**src/rtl/riscv_state_pkg.sv**
```systemverilog
// Shared pipeline state definitions: exception causes, fetch fault flags and
// the instruction prefetch queue entry layout.
package riscv_state_pkg;

  localparam int XLEN_PKG   = 32;
  localparam int PARCEL_PKG = 32;

  // Synchronous exception causes raised by the front end and decode.
  typedef enum logic [3:0] {
    CAUSE_MISALIGNED_INSTRUCTION   = 4'd0,
    CAUSE_INSTRUCTION_ACCESS_FAULT = 4'd1,
    CAUSE_ILLEGAL_INSTRUCTION      = 4'd2,
    CAUSE_BREAKPOINT               = 4'd3,
    CAUSE_INSTRUCTION_PAGE_FAULT   = 4'd12
  } exception_cause_t;

  // Fault flag bit positions inside a packed if_entry_t (LSBs of the struct).
  localparam int IF_FLT_PAGE_FAULT_BIT = 0;
  localparam int IF_FLT_MISALIGNED_BIT = 1;

  // One prefetch queue entry; the fault flags sit at the positions above.
  typedef struct packed {
    logic [PARCEL_PKG-1:0] data;
    logic [XLEN_PKG-1:0]   pc;
    logic                  misaligned;
    logic                  page_fault;
  } if_entry_t;

endpackage

```
**src/rtl/riscv_if_prefetch_fifo.sv**
```systemverilog
// Generic synchronous FIFO with synchronous clear, occupancy count and
// simultaneous push/pop (also when full). A push into a full FIFO without a
// matching pop and a pop from an empty FIFO are ignored. DEPTH must be a
// power of two so the pointers wrap naturally.
module riscv_if_prefetch_fifo #(
  parameter int WIDTH = 32,
  parameter int DEPTH = 4
) (
  input  logic                     clk,
  input  logic                     rstn,
  input  logic                     i_clr,
  input  logic                     i_push,
  input  logic                     i_pop,
  input  logic [WIDTH-1:0]         i_wdata,
  output logic [WIDTH-1:0]         o_rdata,
  output logic [$clog2(DEPTH):0]   o_count
);

  localparam int AW = $clog2(DEPTH);

  logic [WIDTH-1:0] r_mem [DEPTH];
  logic [AW-1:0]    r_wptr;
  logic [AW-1:0]    r_rptr;
  logic [AW:0]      r_count;
  logic             w_empty;
  logic             w_full;
  logic             w_push;
  logic             w_pop;

  assign w_empty = (r_count == '0);
  assign w_full  = (r_count == (AW+1)'(DEPTH));
  assign w_pop   = i_pop & ~w_empty;
  assign w_push  = i_push & (~w_full | w_pop);

  // Pointer and count bookkeeping; clear wins over a concurrent push/pop.
  always_ff @(posedge clk) begin
    // NOTE: non-blocking assignments so every register samples pre-edge values regardless of statement order.
    if (!rstn || i_clr) begin
      r_wptr  <= '0;
      r_rptr  <= '0;
      r_count <= '0;
    end else begin
      if (w_push) r_wptr <= r_wptr + AW'(1);
      if (w_pop)  r_rptr <= r_rptr + AW'(1);
      r_count <= r_count + {{AW{1'b0}}, w_push} - {{AW{1'b0}}, w_pop};
    end
  end

  // Storage array, written only on an accepted push.
  always_ff @(posedge clk) begin
    // NOTE: storage is not reset; r_count alone says which slots hold live data.
    if (w_push) r_mem[r_wptr] <= i_wdata;
  end

  assign o_rdata = r_mem[r_rptr];
  assign o_count = r_count;

endmodule

```
**src/rtl/riscv_if_prefetch.sv**
```systemverilog
// Instruction prefetch queue in front of the fetch stage. Issues pipelined
// 32-bit fetches for if_nxt_pc, keeps the request PCs in a side queue, buffers
// in-order responses as parcels and drops responses that were in flight when
// the pipeline flushed.
module riscv_if_prefetch
  import riscv_state_pkg::*;
#(
  parameter int XLEN        = 32,
  parameter int PARCEL_SIZE = 32,
  parameter int DEPTH       = 4
) (
  input  logic                       clk,
  input  logic                       rstn,
  input  logic [XLEN-1:0]            if_nxt_pc,
  input  logic                       if_stall,
  input  logic                       if_flush,
  output logic                       if_stall_nxt_pc,
  output logic [PARCEL_SIZE-1:0]     if_parcel,
  output logic [XLEN-1:0]            if_parcel_pc,
  output logic [PARCEL_SIZE/16-1:0]  if_parcel_valid,
  output logic                       if_parcel_misaligned,
  output logic                       if_parcel_page_fault,
  output logic                       mem_req,
  output logic [XLEN-1:0]            mem_adr,
  input  logic                       mem_gnt,
  input  logic                       mem_ack,
  input  logic [31:0]                mem_rdata,
  input  logic                       mem_err
);

  localparam int CW = $clog2(DEPTH) + 1;

  logic [CW-1:0]   r_outst;
  logic [CW-1:0]   r_discard;
  logic [CW-1:0]   w_ent_cnt;
  logic [CW-1:0]   w_side_cnt;
  logic [CW:0]     w_occupancy;
  logic [XLEN-1:0] w_side_pc;
  if_entry_t       w_head;
  if_entry_t       w_push_entry;
  logic            w_ent_empty;
  logic            w_aligned;
  logic            w_credit;
  logic            w_accept;
  logic            w_mis_push;
  logic            w_ack_live;
  logic            w_ack_drop;
  logic            w_pop;

  assign w_ent_empty = (w_ent_cnt == '0);
  assign w_aligned   = (if_nxt_pc[1:0] == 2'b00);
  assign w_pop       = rstn & ~w_ent_empty & ~if_stall & ~if_flush;

  // The side queue holds one PC per request still awaiting its response
  // (outstanding + discard). A slot freed by this cycle's pop may be granted
  // again now: the earliest response lands one cycle later.
  assign w_occupancy = {1'b0, w_side_cnt} + {1'b0, w_ent_cnt} - {{CW{1'b0}}, w_pop};
  assign w_credit    = (w_occupancy < (CW+1)'(DEPTH));

  assign mem_req  = rstn & ~if_flush & w_credit & w_aligned;
  assign mem_adr  = rstn ? if_nxt_pc : '0;
  assign w_accept = mem_req & mem_gnt;

  // A misaligned PC waits for all live responses so it lands in program order.
  assign w_mis_push      = rstn & ~w_aligned & (r_outst == '0) & w_credit & ~if_flush;
  assign if_stall_nxt_pc = ~(w_accept | w_mis_push);

  assign w_ack_live = rstn & mem_ack & ~if_flush & (r_discard == '0);
  assign w_ack_drop = rstn & mem_ack & ~if_flush & (r_discard != '0);

  // Select what gets written into the entry FIFO this cycle.
  always_comb begin
    // NOTE: default assigned first so every path drives w_push_entry and no latch is inferred.
    w_push_entry = '0;
    if (w_ack_live) begin
      w_push_entry.data       = mem_rdata;
      w_push_entry.pc         = w_side_pc;
      w_push_entry.page_fault = mem_err;
    end else if (w_mis_push) begin
      w_push_entry.pc         = if_nxt_pc;
      w_push_entry.misaligned = 1'b1;
    end
  end

  // Live/discard response counters; a flush turns everything in flight into discards.
  always_ff @(posedge clk) begin
    if (!rstn) begin
      r_outst   <= '0;
      r_discard <= '0;
    end else if (if_flush) begin
      r_outst   <= '0;
      r_discard <= r_outst + r_discard - CW'(mem_ack);
    end else begin
      r_outst   <= r_outst + CW'(w_accept) - CW'(w_ack_live);
      r_discard <= r_discard - CW'(w_ack_drop);
    end
  end

  // Parcel buffer presented to the fetch stage.
  riscv_if_prefetch_fifo #(
    .WIDTH ($bits(if_entry_t)),
    .DEPTH (DEPTH)
  ) u_entry_fifo (
    .clk     (clk),
    .rstn    (rstn),
    .i_clr   (if_flush),
    .i_push  (w_ack_live | w_mis_push),
    .i_pop   (w_pop),
    .i_wdata (w_push_entry),
    .o_rdata (w_head),
    .o_count (w_ent_cnt)
  );

  // Request PCs awaiting responses; kept across a flush so stale acks still pop it.
  riscv_if_prefetch_fifo #(
    .WIDTH (XLEN),
    .DEPTH (DEPTH)
  ) u_pc_queue (
    .clk     (clk),
    .rstn    (rstn),
    .i_clr   (1'b0),
    .i_push  (w_accept),
    .i_pop   (rstn & mem_ack),
    .i_wdata (if_nxt_pc),
    .o_rdata (w_side_pc),
    .o_count (w_side_cnt)
  );

  assign if_parcel_valid      = {(PARCEL_SIZE/16){rstn & ~w_ent_empty}};
  assign if_parcel            = rstn ? w_head.data : '0;
  assign if_parcel_pc         = rstn ? w_head.pc : '0;
  assign if_parcel_misaligned = rstn & w_head[IF_FLT_MISALIGNED_BIT];
  assign if_parcel_page_fault = rstn & w_head[IF_FLT_PAGE_FAULT_BIT];

endmodule
```
**config.mk**
```make
export PLATFORM = asap7
export DESIGN_NAME = riscv_if_prefetch
export DESIGN_NICKNAME = d
export VERILOG_FILES = /design/src/rtl/riscv_state_pkg.sv /design/src/rtl/riscv_if_prefetch_fifo.sv /design/src/rtl/riscv_if_prefetch.sv
export SDC_FILE = /design/constraint.sdc
export NUM_CORES = 1
export LEC_CHECK = 0
export ABC_AREA = 1
export BUFFER_PORTS_ARGS = -buffer_cell BUFx2_ASAP7_75t_R
export CELL_PAD_IN_SITES_DETAIL_PLACEMENT = 2
export CELL_PAD_IN_SITES_GLOBAL_PLACEMENT = 2
export CORE_MARGIN = 0.75
export CORE_UTILIZATION = 40
export CORNER = BC
export CTS_CLUSTER_SIZE = 10
export DETAILED_ROUTE_END_ITERATION = 16
export HOLD_SLACK_MARGIN = 3.0
export MAX_ROUTING_LAYER = M5
export PLACE_DENSITY = 0.91
export SLEW_MARGIN = 0
export SYNTH_ARGS = -nofsm -noshare
export SYNTH_HDL_FRONTEND = slang
export SYNTH_SLANG_ARGS = --single-unit
```
**constraint.sdc**
```tcl
# times in ps, capacitances in fF
create_clock -name clk -period 330 [get_ports clk]
set_input_delay 16.5 -clock clk [delete_from_list [all_inputs] [get_ports clk]]
set_output_delay 16.5 -clock clk [all_outputs]
set_load 1 [all_outputs]
```
==> metrics.md, run 1 <==
| Metric | Value |
|---|---|
| Outcome | `complete, no violations` |
| Area after DPL | `309 um2` |
| Routed wire length | `9.48 mm` |
| Detail Placement HPWL | `5.11 mm` |
| Port Buf Inserts | `172` |
| Clock Path Buffers | `3` |
| Hold crit path type | `input pin to register` |
| Reg-to-reg startpoint | `u_entry_fifo.o_count[1]$_SDFF_PP0_` |
| Capture instance of the worst register-to-register path | `u_entry_fifo.r_mem[1][28]$_DFFE_PP_` |
| Post-synthesis instance total | `2318` |
| Post-route cell area | `352 um2` |
| Kind of critical path | `register to register` |
| Core ar. | `733 um2` |
| Total track usage | `17.6%` |
| TritonCTS clock tree | `done` |
| ANT nets after route | `0` |
| Peak supply drop | `7270 uV` |
| Worst slew pin tran | `229 ps` |
| Final Hold Fails | `0` |
| Ys Warns | `1` |
| Sequential element share of the synthesized area | `40.9%` |
| Vias in the first global route | `23500` |
| Nets@finish | `2841` |
| Critical Path AT | `383 ps` |
| Multi-input gate area | `151 um2` |
| Crit-path max FO | `39` |
| Seq. cell area | `121 um2` |
| 1st-iter DRT viols | `404` |
| Max-cap violation count | `0` |
| IO Pins | `173` |
| Largest cells by area after synthesis | `DFFHQNx1 (41%), AO21x1 (18%), OAI21x1 (18%)` |
| Post-Syn Nets | `2394` |
| Final min period | `327 ps` |
| H-tree levels | `2` |
| Primary FF master, synth | `DFFHQNx1` |
| Most common cell in the netlist | `AO21x1` |
| Root buf cell | `BUFx8` |
| WL/cell | `3.13 um` |
| Min-Delay Endpoint | `u_entry_fifo.r_mem[2][36]$_DFFE_PP_` |
| Post-synth top cells | `AO21x1 (622), OAI21x1 (465), DFFHQNx1 (416)` |
| Clock skew | `9.43 ps` |
| Routability cong. | `0.600` |
| Area growth, synth to finish | `18.7%` |
| Placed cells | `2607` |
| Layout cell share with drive strength beyond 1 | `30.3%` |
| Crit-path most repeated cell | `OAI21x1` |
| Grt ovf | `0` |
| DR pass1 iterations | `4` |
| Element type at the critical path start | `register` |
| P_leak | `235 nW` |
| Distinct cells, synth | `28` |
| Chip width | `28.7 um` |
| Synth Cell Area | `296 um2` |
| Register bit total from synthesis | `416` |
| Pwr Density | `15500 nW/um2` |
| Total CTS buffers | `47` |
| WP data required | `386 ps` |
| Core Rows | `100` |
| Reg-to-reg slack, setup | `3 ps` |
| Pins Over Slew Limit | `0` |
| Worst-path clk slew | `9 ps` |
| Largest net degree at the start of global routing | `112` |
| Syn_area_per_cell | `0.128 um2` |
| # DRC | `0` |
| Fin util | `48.0%` |
| Final period util | `99.0%` |
| Final cell count without fillers | `3027` |
| Fillers | `4679` |
| Crit-path max cell delay | `39 ps` |
| F_max | `3060 MHz` |
| Reg2Reg Depth | `12` |
| Worst hold path depth | `6` |
| Synth top area share | `40.9%` |
| Starting density of the core | `40.4%` |
| Vias/cell | `7.88` |
| Setup TNS | `0 ps` |
| # setup viols final | `0` |
| Ant. Diodes | `0` |
| FFs w/ async S/R, synth | `0%` |
| Min-delay src | `mem_rdata[2]` |
| Clk Latency, worst-skew pair | `76 ps` |
| # clock sinks | `416` |
| Crit end category | `register` |
| DIE AREA | `825 um2` |
| CP max stage cell | `FAx1` |
| Vias post-DR | `23800` |
| Die height | `28.7 um` |
| Relative slew slack | `28.6%` |
| Crit-path cells | `NAND2x1 -> FAx1 -> BUFx3 -> INVx1 -> NAND2x1 -> OAI21x1 -> OAI21x1 -> NAND2x2 -> NOR2x2 -> NAND2x2 -> BUFx10 -> OAI21x1` |
| First-pass GRT wire length | `14.1 mm` |
| Largest area contributor in the netlist | `DFFHQNx1` |
[placed cells by master (no fill, tap or decap), types with 3 or more instances in the layout]
master,count
AO21x1,622
BUFx2,528
OAI21x1,465
DFFHQNx1,413
INVx1,190
NAND2x1,118
OA21x2,101
AOI21x1,74
BUFx3,56
AND2x2,42
BUFx16f,42
NOR2x1,32
BUFx6f,23
NAND2x2,8
AND3x1,7
XOR2x2,7
NOR2x2,5
FAx1,5
BUFx8,5
NAND3x1,4
INVx2,4
INVx4,3
[kinds of logic (layout without fill, tap and decap cells)]
| kind of cell | Yosys count | count (layout) | synth area share [%] |
|---|---|---|---|
| fa+ha+maj | 6 | 6 | 0.389 |
| compound gates | 1265 | 1265 | 43.2 |
| flops | 416 | 416 | 40.9 |
| simple gates | 221 | 221 | 6.85 |
| xor+xnor | 8 | 8 | 0.433 |
| buf+inv | 402 | 860 | 8.20 |
[area by class of cell]
cell class	instances	share of cell area (%)
inverters	199	2.56
clock inverters	4	0.361
repair buffers	601	13.3
clock buffers	56	4.26
flip-flops and latches	416	34.5
multi-input cells	1500	43.0
well taps	251	2.08
[report_power, final]
part           switching [W]  total (W)  internal [W]
clock network       0.000843    0.00214       0.00129
logic               0.000507   0.000987      0.000480
registers           0.000101    0.00231       0.00221
[worst max-delay path: cells and delay by family, from the launching register on]
family                     cells  cell delay, ps
AOI/OAI and AO/OA              3              61
adders and majority gates      1              39
buffers and inverters          3              50
DFF                            1              39
and+or+nand+nor                5              67
[state kept, by name, indices dropped and copies added (netlist names), named ones only]
register / cells
r_discard: 3
r_outst: 3
u_entry_fifo.o_count: 3
u_entry_fifo.r_mem: 264
u_entry_fifo.r_rptr: 2
u_entry_fifo.r_wptr: 2
u_pc_queue.o_count: 3
u_pc_queue.r_mem: 128
u_pc_queue.r_rptr: 2
u_pc_queue.r_wptr: 2
[worst max path at each step]
stage	end	slack (ps)	from
2_1_floorplan	r_outst[2]$_SDFF_PP0_	28	u_entry_fifo.o_count[1]$_SDFF_PP0_
3_3_place_gp	u_entry_fifo.r_mem[1][18]$_DFFE_PP_	12	rstn
3_5_place_dp	u_entry_fifo.r_mem[1][28]$_DFFE_PP_	5	u_entry_fifo.o_count[2]$_SDFF_PP0_
4_1_cts	u_entry_fifo.r_mem[1][34]$_DFFE_PP_	1	u_entry_fifo.o_count[2]$_SDFF_PP0_
5_1_grt	u_entry_fifo.r_mem[1][27]$_DFFE_PP_	-0.6	u_entry_fifo.o_count[1]$_SDFF_PP0_
6_report	u_entry_fifo.r_mem[1][28]$_DFFE_PP_	3	u_entry_fifo.o_count[1]$_SDFF_PP0_
[repair_timing]
action | 4_1_cts | 5_1_grt
gates resized for setup | 6 | 7
hold buffers | 347 | 0
setup buffers | 1 | 12
pin swaps | 1 | 13
endpoints found under the setup margin | 71 | 114
endpoints found under the hold margin | 402 | 0
[routing by layer]
metal / up-vias / GRT usage [%] / wire length, um
M1: 8732 / - / -
M2: 13800 / 29.0 / 3440
M3: 1172 / 31.5 / 5200
M4: 181 / 2.36 / 654
M5: 0 / 1.97 / 189
M6: 0 / - / 0
M7: - / - / 0
[through the flow]
stage	power [W]	hold WS, ps	setup WS [ps]
6_report	0.00544	6.92	3.23
5_1_grt	0.00555	4.30	-0.617
4_1_cts	0.00541	3.06	1.24
3_5_place_dp	0.00325	36.0	5.39
3_3_place_gp	0.00322	36.3	11.7
2_1_floorplan	0.00308	22.1	28.0
Power figures use the tool's default switching activity.
==> inputs of run 2 (changes only) <==
--- a/config.mk
+++ b/config.mk
@@ -9,6 +9,7 @@
 export BUFFER_PORTS_ARGS = -buffer_cell BUFx2_ASAP7_75t_R
 export CELL_PAD_IN_SITES_DETAIL_PLACEMENT = 2
 export CELL_PAD_IN_SITES_GLOBAL_PLACEMENT = 2
+export CORE_ASPECT_RATIO = 1.5
 export CORE_MARGIN = 0.75
 export CORE_UTILIZATION = 40
 export CORNER = BC
@@ -16,8 +17,10 @@
 export DETAILED_ROUTE_END_ITERATION = 16
 export HOLD_SLACK_MARGIN = 3.0
 export MAX_ROUTING_LAYER = M5
-export PLACE_DENSITY = 0.91
+export PLACE_DENSITY = 0.9
 export SLEW_MARGIN = 0
 export SYNTH_ARGS = -nofsm -noshare
 export SYNTH_HDL_FRONTEND = slang
+export SYNTH_HIERARCHICAL = 1
+export SYNTH_MINIMUM_KEEP_SIZE = 0
 export SYNTH_SLANG_ARGS = --single-unit
==> run 2 against run 1 <==
  * The run now ends with setup timing unresolved
  * Setup slack got worse by 12 ps
  * Flip-flop and latch count unchanged
  * Synthesized cell count decreased by 3.8%
  * Clock power decreased by 3%
  * Final cell count decreased by 1.6%
  * Synthesized area decreased by 2.5%
  * Register-to-register slack got worse by 12 ps
  * Sequential share of layout area decreased by 0.63 points
  * Combinational power increased by 56%
  * Utilization increased by 2.1 points
  * First-iteration DRC count decreased by 25%
  * Critical endpoint is now u_entry_fifo/r_mem[3][43]$_DFFE_PP_
==> metrics.md, run 2 <==
| Metric | Value |
|---|---|
| Min-Delay Endpoint | `r_outst[0]$_SDFF_PP0_` |
| WL/cell | `3.21 um (+2.5%)` |
| Crit end category | `register` |
| DR pass1 iterations | `4 (unchanged)` |
| Critical path buffer and inverter count | `6 (+3)` |
| Largest cells by area after synthesis | `DFFHQNx1 (42%), NAND2x1 (15%), OA21x2 (14%)` |
| Biggest regs | `u_entry_fifo/r_mem x264, u_pc_queue/r_mem x128` |
| Die height | `34.4 um (+20%)` |
| Final cell count without fillers | `2979 (-1.6%)` |
| Max-cap violation count | `0 (unchanged)` |
| Peak supply drop | `7670 uV (+5.5%)` |
| Routed M2 length | `3.33 mm (-2.9%)` |
| Starting density of the core | `40.3% (-0.071 points)` |
| Crit-path max FO | `13 (-67%)` |
| Area growth, synth to finish | `24.1%` |
| WP data required | `391 ps (+5 ps)` |
| Vias post-DR | `22600 (-5.4%)` |
| Post-Syn Nets | `2305 (-3.7%)` |
| Grt ovf | `0 (unchanged)` |
| Critical Path AT | `400 ps (+17 ps)` |
| Core ar. | `716 um2 (-2.3%)` |
| Max reg flops | `264 (unchanged)` |
| Pins Over Slew Limit | `0 (unchanged)` |
| Pwr Density | `17800 nW/um2 (+15%)` |
| Placed cells | `2587 (-0.77%)` |
| Setup TNS | `-934 ps (-934 ps)` |
| # clock sinks | `416 (unchanged)` |
| Largest area contributor in the netlist | `DFFHQNx1` |
| Synth Cell Area | `289 um2 (-2.5%)` |
| Final period util | `103% (+3.7 points)` |
| Largest net degree at the start of global routing | `89 (-21%)` |
| Clk Latency, worst-skew pair | `78 ps (+2 ps)` |
| Layout cell share with drive strength beyond 1 | `49.0% (+19 points)` |
| Min-delay src | `mem_gnt` |
| Element type at the critical path start | `register` |
| Crit path setup slack, layout | `-9.04 ps (-12.3 ps)` |
| Crit-path most repeated cell | `BUFx6f` |
| Port Buf Inserts | `172 (unchanged)` |
| H-tree levels | `2 (unchanged)` |
| Reg-to-reg startpoint | `u_entry_fifo/o_count[1]$_SDFF_PP0_` |
| Worst slew pin tran | `213 ps (-16.1 ps)` |
| Outcome | `complete, but fails checks` |
| Total CTS buffers | `47 (unchanged)` |
| Chip width | `23.4 um (-18%)` |
| Kind of critical path | `register to register` |
| Capture instance of the worst register-to-register path | `u_entry_fifo/r_mem[3][43]$_DFFE_PP_` |
| Ant. Diodes | `0 (unchanged)` |
| Relative slew slack | `33.6% (+5.0 points)` |
| Final Hold Fails | `0 (unchanged)` |
| Most common cell in the netlist | `NAND2x1` |
| Sequential element share of the synthesized area | `42.0% (+1.1 points)` |
| Register bit total from synthesis | `416 (unchanged)` |
| CP max stage cell | `DFFHQNx2` |
| Primary FF master, synth | `DFFHQNx1` |
| Reg-to-reg slack, setup | `-9 ps (-12 ps)` |
| M3 wire len | `5.46 mm (+4.9%)` |
| Nets@finish | `2807 (-1.2%)` |
| Vias in the first global route | `22100 (-5.9%)` |
| Core Rows | `121 (+21%)` |
| Ys Warns | `34 (+33)` |
| Reg2Reg Depth | `17 (+5)` |
| Synth top area share | `42.0% (+1.1 points)` |
| FFs w/ async S/R, synth | `0% (unchanged)` |
| Worst hold path depth | `6 (unchanged)` |
| Syn_area_per_cell | `0.130 um2 (+1.3%)` |
| Routability cong. | `0.609 (+1.5%)` |
| Routed wire length | `9.57 mm (+0.88%)` |
| Post-synth top cells | `NAND2x1 (509), DFFHQNx1 (416), OA21x2 (408)` |
| TritonCTS clock tree | `done` |
| # DRC | `0 (unchanged)` |
| P_leak | `272 nW (+16%)` |
| Hold crit path type | `input pin to register` |
| F_max | `2950 MHz (-3.6%)` |
| Reg with most FFs | `u_entry_fifo/r_mem` |
| Crit-path max cell delay | `46 ps (+6 ps)` |
| DIE AREA | `807 um2 (-2.2%)` |
| Failing checks | `setup timing` |
| Total track usage | `16.2% (-1.4 points)` |
| Commonest cells after routing, fill and taps aside | `NAND2x1 (446), BUFx2 (446), DFFHQNx1 (412)` |
| Detail Placement HPWL | `4.70 mm (-8.0%)` |
| Distinct cells, synth | `37 (+32%)` |
| Worst-path clk slew | `10 ps (about the same)` |
| IO Pins | `173 (unchanged)` |
| Clock skew | `9.26 ps (-0.172 ps)` |
| 1st-iter DRT viols | `302 (-25%)` |
| ANT nets after route | `0 (unchanged)` |
| Vias/cell | `7.57 (-3.8%)` |
| First-pass GRT wire length | `12.9 mm (-9.1%)` |
| Clock Path Buffers | `3 (unchanged)` |
| WL M4 | `562 um (-14%)` |
| Post-synthesis instance total | `2230 (-3.8%)` |
| # setup viols final | `244 (+244)` |
| Crit-path cells | `INVx3 -> NOR2x2 -> FAx1 -> BUFx3 -> OAI21x1 -> AND2x2 -> AOI21x1 -> AND3x4 -> AO21x2 -> INVx2 -> AOI21x1 -> BUFx6f -> NAND2x2 -> BUFx6f -> BUFx6f -> NAND2x1 -> OA21x2` |
| Root buf cell | `BUFx8` |
| Delay-heaviest family, CP | `buffers and inverters` |
| Final min period | `339 ps (+12.3 ps)` |
| RSZ-0062 raised after global routing | `true` |
run 2: cell types whose count changed after synthesis, moves of 7 or more:
cell / delta
OAI21x1: -450
INVx1: -158
NAND2x1: +385
NAND2x2: +7
OA21x2: +307
AND3x1: +36
AO21x1: -227
NOR2x1: -7
AOI21x1: -62
BUFx2: -57
BUFx3: +19
AND2x2: +73
AO22x2: +29
run 2: metrics by stage:
stage                     worst slack (ps)  power, W  hold WS, ps  cell area [um2]  utilization, %
after floorplan                      -56.2   0.00389         22.1              293               -
after global placement               0.251   0.00409         39.6              310            43.3
after detailed placement             -10.3   0.00414         39.9              310            43.3
after CTS                            0.250   0.00625         3.11              346            48.3
after global routing                 -18.5   0.00652         2.64              358            50.0
final                                -9.04   0.00638         6.40              358            50.0
run 2: final cells by class:
type	count	area, um2
clock buffers	50	14.6
clock inverters	4	0.510
fillers	4426	358
inverters	43	2.22
multi-input cells	1599	156
flip-flops and latches	416	121
well taps	242	7.06
tie cells	1	0.0437
repair buffers	624	56.9
run 2: worst max-delay path by stage:
stage                     depth (start not counted)                                   to                                from  slack, ps
after detailed placement                         16    u_pc_queue/r_mem[3][26]$_DFFE_PP_    u_pc_queue/o_count[1]$_SDFF_PP0_        -10
after global placement                           16    u_pc_queue/r_mem[3][26]$_DFFE_PP_    u_pc_queue/o_count[1]$_SDFF_PP0_        0.3
after global routing                             17  u_entry_fifo/r_mem[0][20]$_DFFE_PP_  u_entry_fifo/o_count[1]$_SDFF_PP0_        -19
after floorplan                                  15  u_entry_fifo/r_mem[3][52]$_DFFE_PP_  u_entry_fifo/o_count[1]$_SDFF_PP0_        -56
after CTS                                        17  u_entry_fifo/r_mem[3][36]$_DFFE_PP_    u_pc_queue/o_count[1]$_SDFF_PP0_        0.3
final                                            17  u_entry_fifo/r_mem[3][43]$_DFFE_PP_  u_entry_fifo/o_count[1]$_SDFF_PP0_         -9
run 2: repair_timing:
action,in CTS,in global routing
resized for setup,3,119
setup endpoints to repair,321,375
hold endpoints to repair,403,0
gates cloned,0,21
setup buffers,4,43
pin swaps,1,14
hold buffers,272,0
run 2: metal layers:
metal  share of wire (%)  up-vias  global-route usage (%)
M1                     -     8423                       -
M2                    35    13000                    25.2
M3                    57     1004                    30.2
M4                   5.9      158                    2.01
M5                   2.2        0                    2.15
M6                     0        0                       -
M7                     0        -                       -
run 2: power by group:
| group | internal [W] | total [W] | switching, W |
|---|---|---|---|
| logic | 0.000931 | 0.00154 | 0.000613 |
| clock network | 0.00126 | 0.00207 | 0.000815 |
| registers | 0.00249 | 0.00276 | 0.000274 |
| total | 0.00467 | 0.00638 | 0.00170 |
run 2: cell families after synthesis:
| kind of cell | synth area share [%] |
|---|---|
| AND/OR/NAND/NOR | 22.5 |
| XOR/XNOR | 0.565 |
| flip-flops | 42.0 |
| AO/OA/AOI/OAI | 29.2 |
| buffers and inverters | 5.44 |
| adder cells (fa/ha/maj) | 0.283 |
| other | 0.0151 |
run 2: tightest hold or removal path: cells and delay by family:
family | cells | cell delay (ps)
buf+inv | 3 | 39
simple gates | 3 | 38
==> inputs of run 3 (changes only) <==
--- a/config.mk
+++ b/config.mk
@@ -7,7 +7,7 @@
 export LEC_CHECK = 0
 export ABC_AREA = 1
 export BUFFER_PORTS_ARGS = -buffer_cell BUFx2_ASAP7_75t_R
-export CELL_PAD_IN_SITES_DETAIL_PLACEMENT = 2
+export CELL_PAD_IN_SITES_DETAIL_PLACEMENT = 0
 export CELL_PAD_IN_SITES_GLOBAL_PLACEMENT = 2
 export CORE_ASPECT_RATIO = 1.5
 export CORE_MARGIN = 0.75
@@ -18,6 +18,7 @@
 export HOLD_SLACK_MARGIN = 3.0
 export MAX_ROUTING_LAYER = M5
 export PLACE_DENSITY = 0.9
+export SETUP_SLACK_MARGIN = 20.0
 export SLEW_MARGIN = 0
 export SYNTH_ARGS = -nofsm -noshare
 export SYNTH_HDL_FRONTEND = slang
==> constraint.sdc (replaced) <==
# times in ps, capacitances in fF
create_clock -name clk -period 370 [get_ports clk]
set_input_delay 18.5 -clock clk [delete_from_list [all_inputs] [get_ports clk]]
set_output_delay 18.5 -clock clk [all_outputs]
set_load 1 [all_outputs]
==> run 3 against run 2 <==
  * The run now ends clean
  * Fmax down 2.4%
  * Wire length down 34%
  * Final area down 3.8%
==> metrics.md, run 3 (synthesized netlist as in run 2, its figures left out) <==
| Metric | Value |
|---|---|
| Outcome | `complete, no violations` |
| Capture instance of the worst register-to-register path | `u_entry_fifo/r_mem[0][23]$_DFFE_PP_` |
| Hold crit path type | `input pin to register` |
| Detail Placement HPWL | `3.89 mm (-17%)` |
| Reg-to-reg startpoint | `u_pc_queue/o_count[1]$_SDFF_PP0_` |
| P_leak | `244 nW (-10%)` |
| Final Hold Fails | `0 (unchanged)` |
| First-pass GRT wire length | `9.80 mm (-24%)` |
| Port Buf Inserts | `172 (unchanged)` |
| Core ar. | `716 um2 (unchanged)` |
| Clock Path Buffers | `3 (unchanged)` |
| Max reg flops | `264 (unchanged)` |
| Fillers | `3504 (-21%)` |
| WL/cell | `2.16 um (-33%)` |
| Area after DPL | `305 um2 (-1.8%)` |
| Final min period | `347 ps (+8.22 ps)` |
| Nets@finish | `2727 (-2.9%)` |
| Starting density of the core | `40.3% (unchanged)` |
| Chip width | `23.4 um (unchanged)` |
| Reg-to-reg slack, setup | `23 ps (+32 ps)` |
| Crit-path max FO | `24 (+11)` |
| Reg2Reg Depth | `17 (unchanged)` |
| Kind of critical path | `register to register` |
| Clock skew | `9.75 ps (+0.491 ps)` |
| ANT nets after route | `0 (unchanged)` |
| Fin Hold WS | `9.18 ps (+2.78 ps)` |
| Vias post-DR | `20400 (-9.6%)` |
| Total CTS buffers | `47 (unchanged)` |
| Vias/cell | `7.02 (-7.3%)` |
| Reg with most FFs | `u_entry_fifo/r_mem` |
| Pins Over Slew Limit | `0 (unchanged)` |
| DR pass1 iterations | `6 (+2)` |
| Die height | `34.4 um (unchanged)` |
| Element type at the critical path start | `register` |
| Grt ovf | `0 (unchanged)` |
| # setup viols final | `0 (-100%)` |
| Commonest non-fill, non-tap cell in the layout | `NAND2x1` |
| Routability cong. | `0.582 (-4.5%)` |
| H-tree levels | `2 (unchanged)` |
| Vias in the first global route | `19700 (-11%)` |
| # DRC | `0 (unchanged)` |
| Relative slew slack | `34.8% (+1.2 points)` |
| DIE AREA | `807 um2 (unchanged)` |
| Routed wire length | `6.28 mm (-34%)` |
| Setup TNS | `0 ps (+934 ps)` |
| Root buf cell | `BUFx8` |
| Tot Pwr | `0.00557 W (-13%)` |
| Max-cap violation count | `0 (unchanged)` |
| Crit end category | `register` |
| Min-Delay Endpoint | `u_entry_fifo/r_mem[0][46]$_DFFE_PP_` |
| 1st-iter DRT viols | `342 (+13%)` |
| Final period util | `93.9% (-8.9 points)` |
| IO Pins | `173 (unchanged)` |
| Biggest regs | `u_entry_fifo/r_mem x264, u_pc_queue/r_mem x128` |
| Worst-path clk slew | `10 ps (about the same)` |
| Ant. Diodes | `0 (unchanged)` |
| Core Rows | `121 (unchanged)` |
| TritonCTS clock tree | `done` |
| WP data required | `431 ps (+40 ps)` |
| Place WS | `3.64 ps (+13.9 ps)` |
| Worst hold path depth | `6 (unchanged)` |
| Total track usage | `11.9% (-4.4 points)` |
| Layout cell share with drive strength beyond 1 | `46.4% (-2.6 points)` |
| Peak supply drop | `6920 uV (-9.7%)` |
| Critical Path AT | `408 ps (+8 ps)` |
| Min-delay src | `mem_rdata[12]` |
| Area growth, synth to finish | `19.3%` |
| Clk Latency, worst-skew pair | `78 ps (about the same)` |
| Commonest cells after routing, fill and taps aside | `NAND2x1 (478), BUFx2 (453), DFFHQNx1 (412)` |
| F_max | `2880 MHz (-2.4%)` |
| # clock sinks | `416 (unchanged)` |
| Pwr Density | `16200 nW/um2 (-9.2%)` |
| Worst slew pin tran | `209 ps (-3.83 ps)` |
| Crit path setup slack, layout | `22.7 ps (+31.8 ps)` |
| Largest net degree at the start of global routing | `116 (+30%)` |
| RSZ-0062 raised after global routing | `true` |
| Post-route cell area | `345 um2 (-3.8%)` |
run 3: cell types whose count changed in the layout (fill, tap and decap cells not counted), moves of 2 or more:
cell | before | now
INVx3 | 6 | 4
BUFx12f | 25 | 3
BUFx2 | 446 | 453
BUFx6f | 66 | 21
BUFx3 | 80 | 65
NAND2x1 | 446 | 478
CKINVDCx12 | 0 | 2
INVx8 | 3 | 0
BUFx4 | 2 | 0
NAND2x2 | 72 | 41
BUFx10 | 0 | 2
run 3: cell type report:
| class | instances | area [um2] | area share, % |
|---|---|---|---|
| clock buffers | 56 | 15.0 | 4.35 |
| repair buffers | 543 | 43.8 | 12.7 |
| tie cells | 1 | 0.0437 | 0.0127 |
| well taps | 242 | 7.06 | 2.05 |
| flip-flops and latches | 416 | 121 | 35.2 |
| multi-input cells | 1600 | 154 | 44.7 |
| inverters | 43 | 2.22 | 0.643 |
| clock inverters | 4 | 1.27 | 0.368 |
run 3: worst max-delay path by stage:
stage	endpoint	depth (start not counted)	from	slack [ps]
finish	u_entry_fifo/r_mem[0][23]$_DFFE_PP_	17	u_pc_queue/o_count[1]$_SDFF_PP0_	23
global route	if_parcel_pc[10]	6	register	11
CTS	u_entry_fifo/r_mem[3][62]$_DFFE_PP_	15	u_entry_fifo/o_count[1]$_SDFF_PP0_	20
detailed placement	u_entry_fifo/r_mem[3][25]$_DFFE_PP_	15	u_pc_queue/o_count[2]$_SDFF_PP0_	4
global placement	u_entry_fifo/r_mem[3][22]$_DFFE_PP_	15	u_pc_queue/o_count[2]$_SDFF_PP0_	9
floorplan	u_entry_fifo/r_mem[3][52]$_DFFE_PP_	15	u_entry_fifo/o_count[1]$_SDFF_PP0_	-16
run 3: repair_timing:
| action | 4_1_cts | 5_1_grt |
|---|---|---|
| endpoints found under the setup margin | 242 | 302 |
| cloned | 0 | 3 |
| setup buffers | 2 | 20 |
| hold buffers | 272 | 0 |
| resized for setup | 1 | 26 |
| pin swaps | 1 | 7 |
| endpoints found under the hold margin | 407 | 0 |
run 3: critical path: stages (launching register included):
cell and delay [ps]:
DFFHQNx2 43, INVx2 12, NOR2x2 12, FAx1 35, BUFx3 19, INVx1 12, NAND3x1 9, AOI21x1 13
AND3x4 22, AO21x2 16, INVx2 6, AOI21x1 10, BUFx6f 16, BUFx6f 15, NAND2x2 16, BUFx12f 21
NAND2x1 15, OA21x2 17
run 3: metal layers:
| layer | vias up | track usage [%] | part of all wire (%) | routed length, um |
|---|---|---|---|---|
| M4 | 137 | 1.59 | 5.7 | 357 |
| M2 | 11200 | 20.9 | 42 | 2610 |
| M1 | 8271 | - | - | - |
| M5 | 0 | 1.73 | 2.2 | 139 |
| M6 | 0 | - | 0 | 0 |
| M7 | - | - | 0 | 0 |
| M3 | 788 | 19.7 | 50 | 3170 |
run 3: per-stage QoR:
stage | instances | util (%)
6_report | 2905 | 48.1
5_1_grt | 2905 | 48.1
4_1_cts | 2882 | 47.6
3_5_place_dp | 2548 | 42.5
3_3_place_gp | 2548 | 42.5
2_1_floorplan | 2230 | -
run 3: report_power, final:
part	internal [W]	switching, W
clock	0.00115	0.000723
sequential	0.00222	0.000209
combinational	0.000800	0.000467
total	0.00417	0.00140
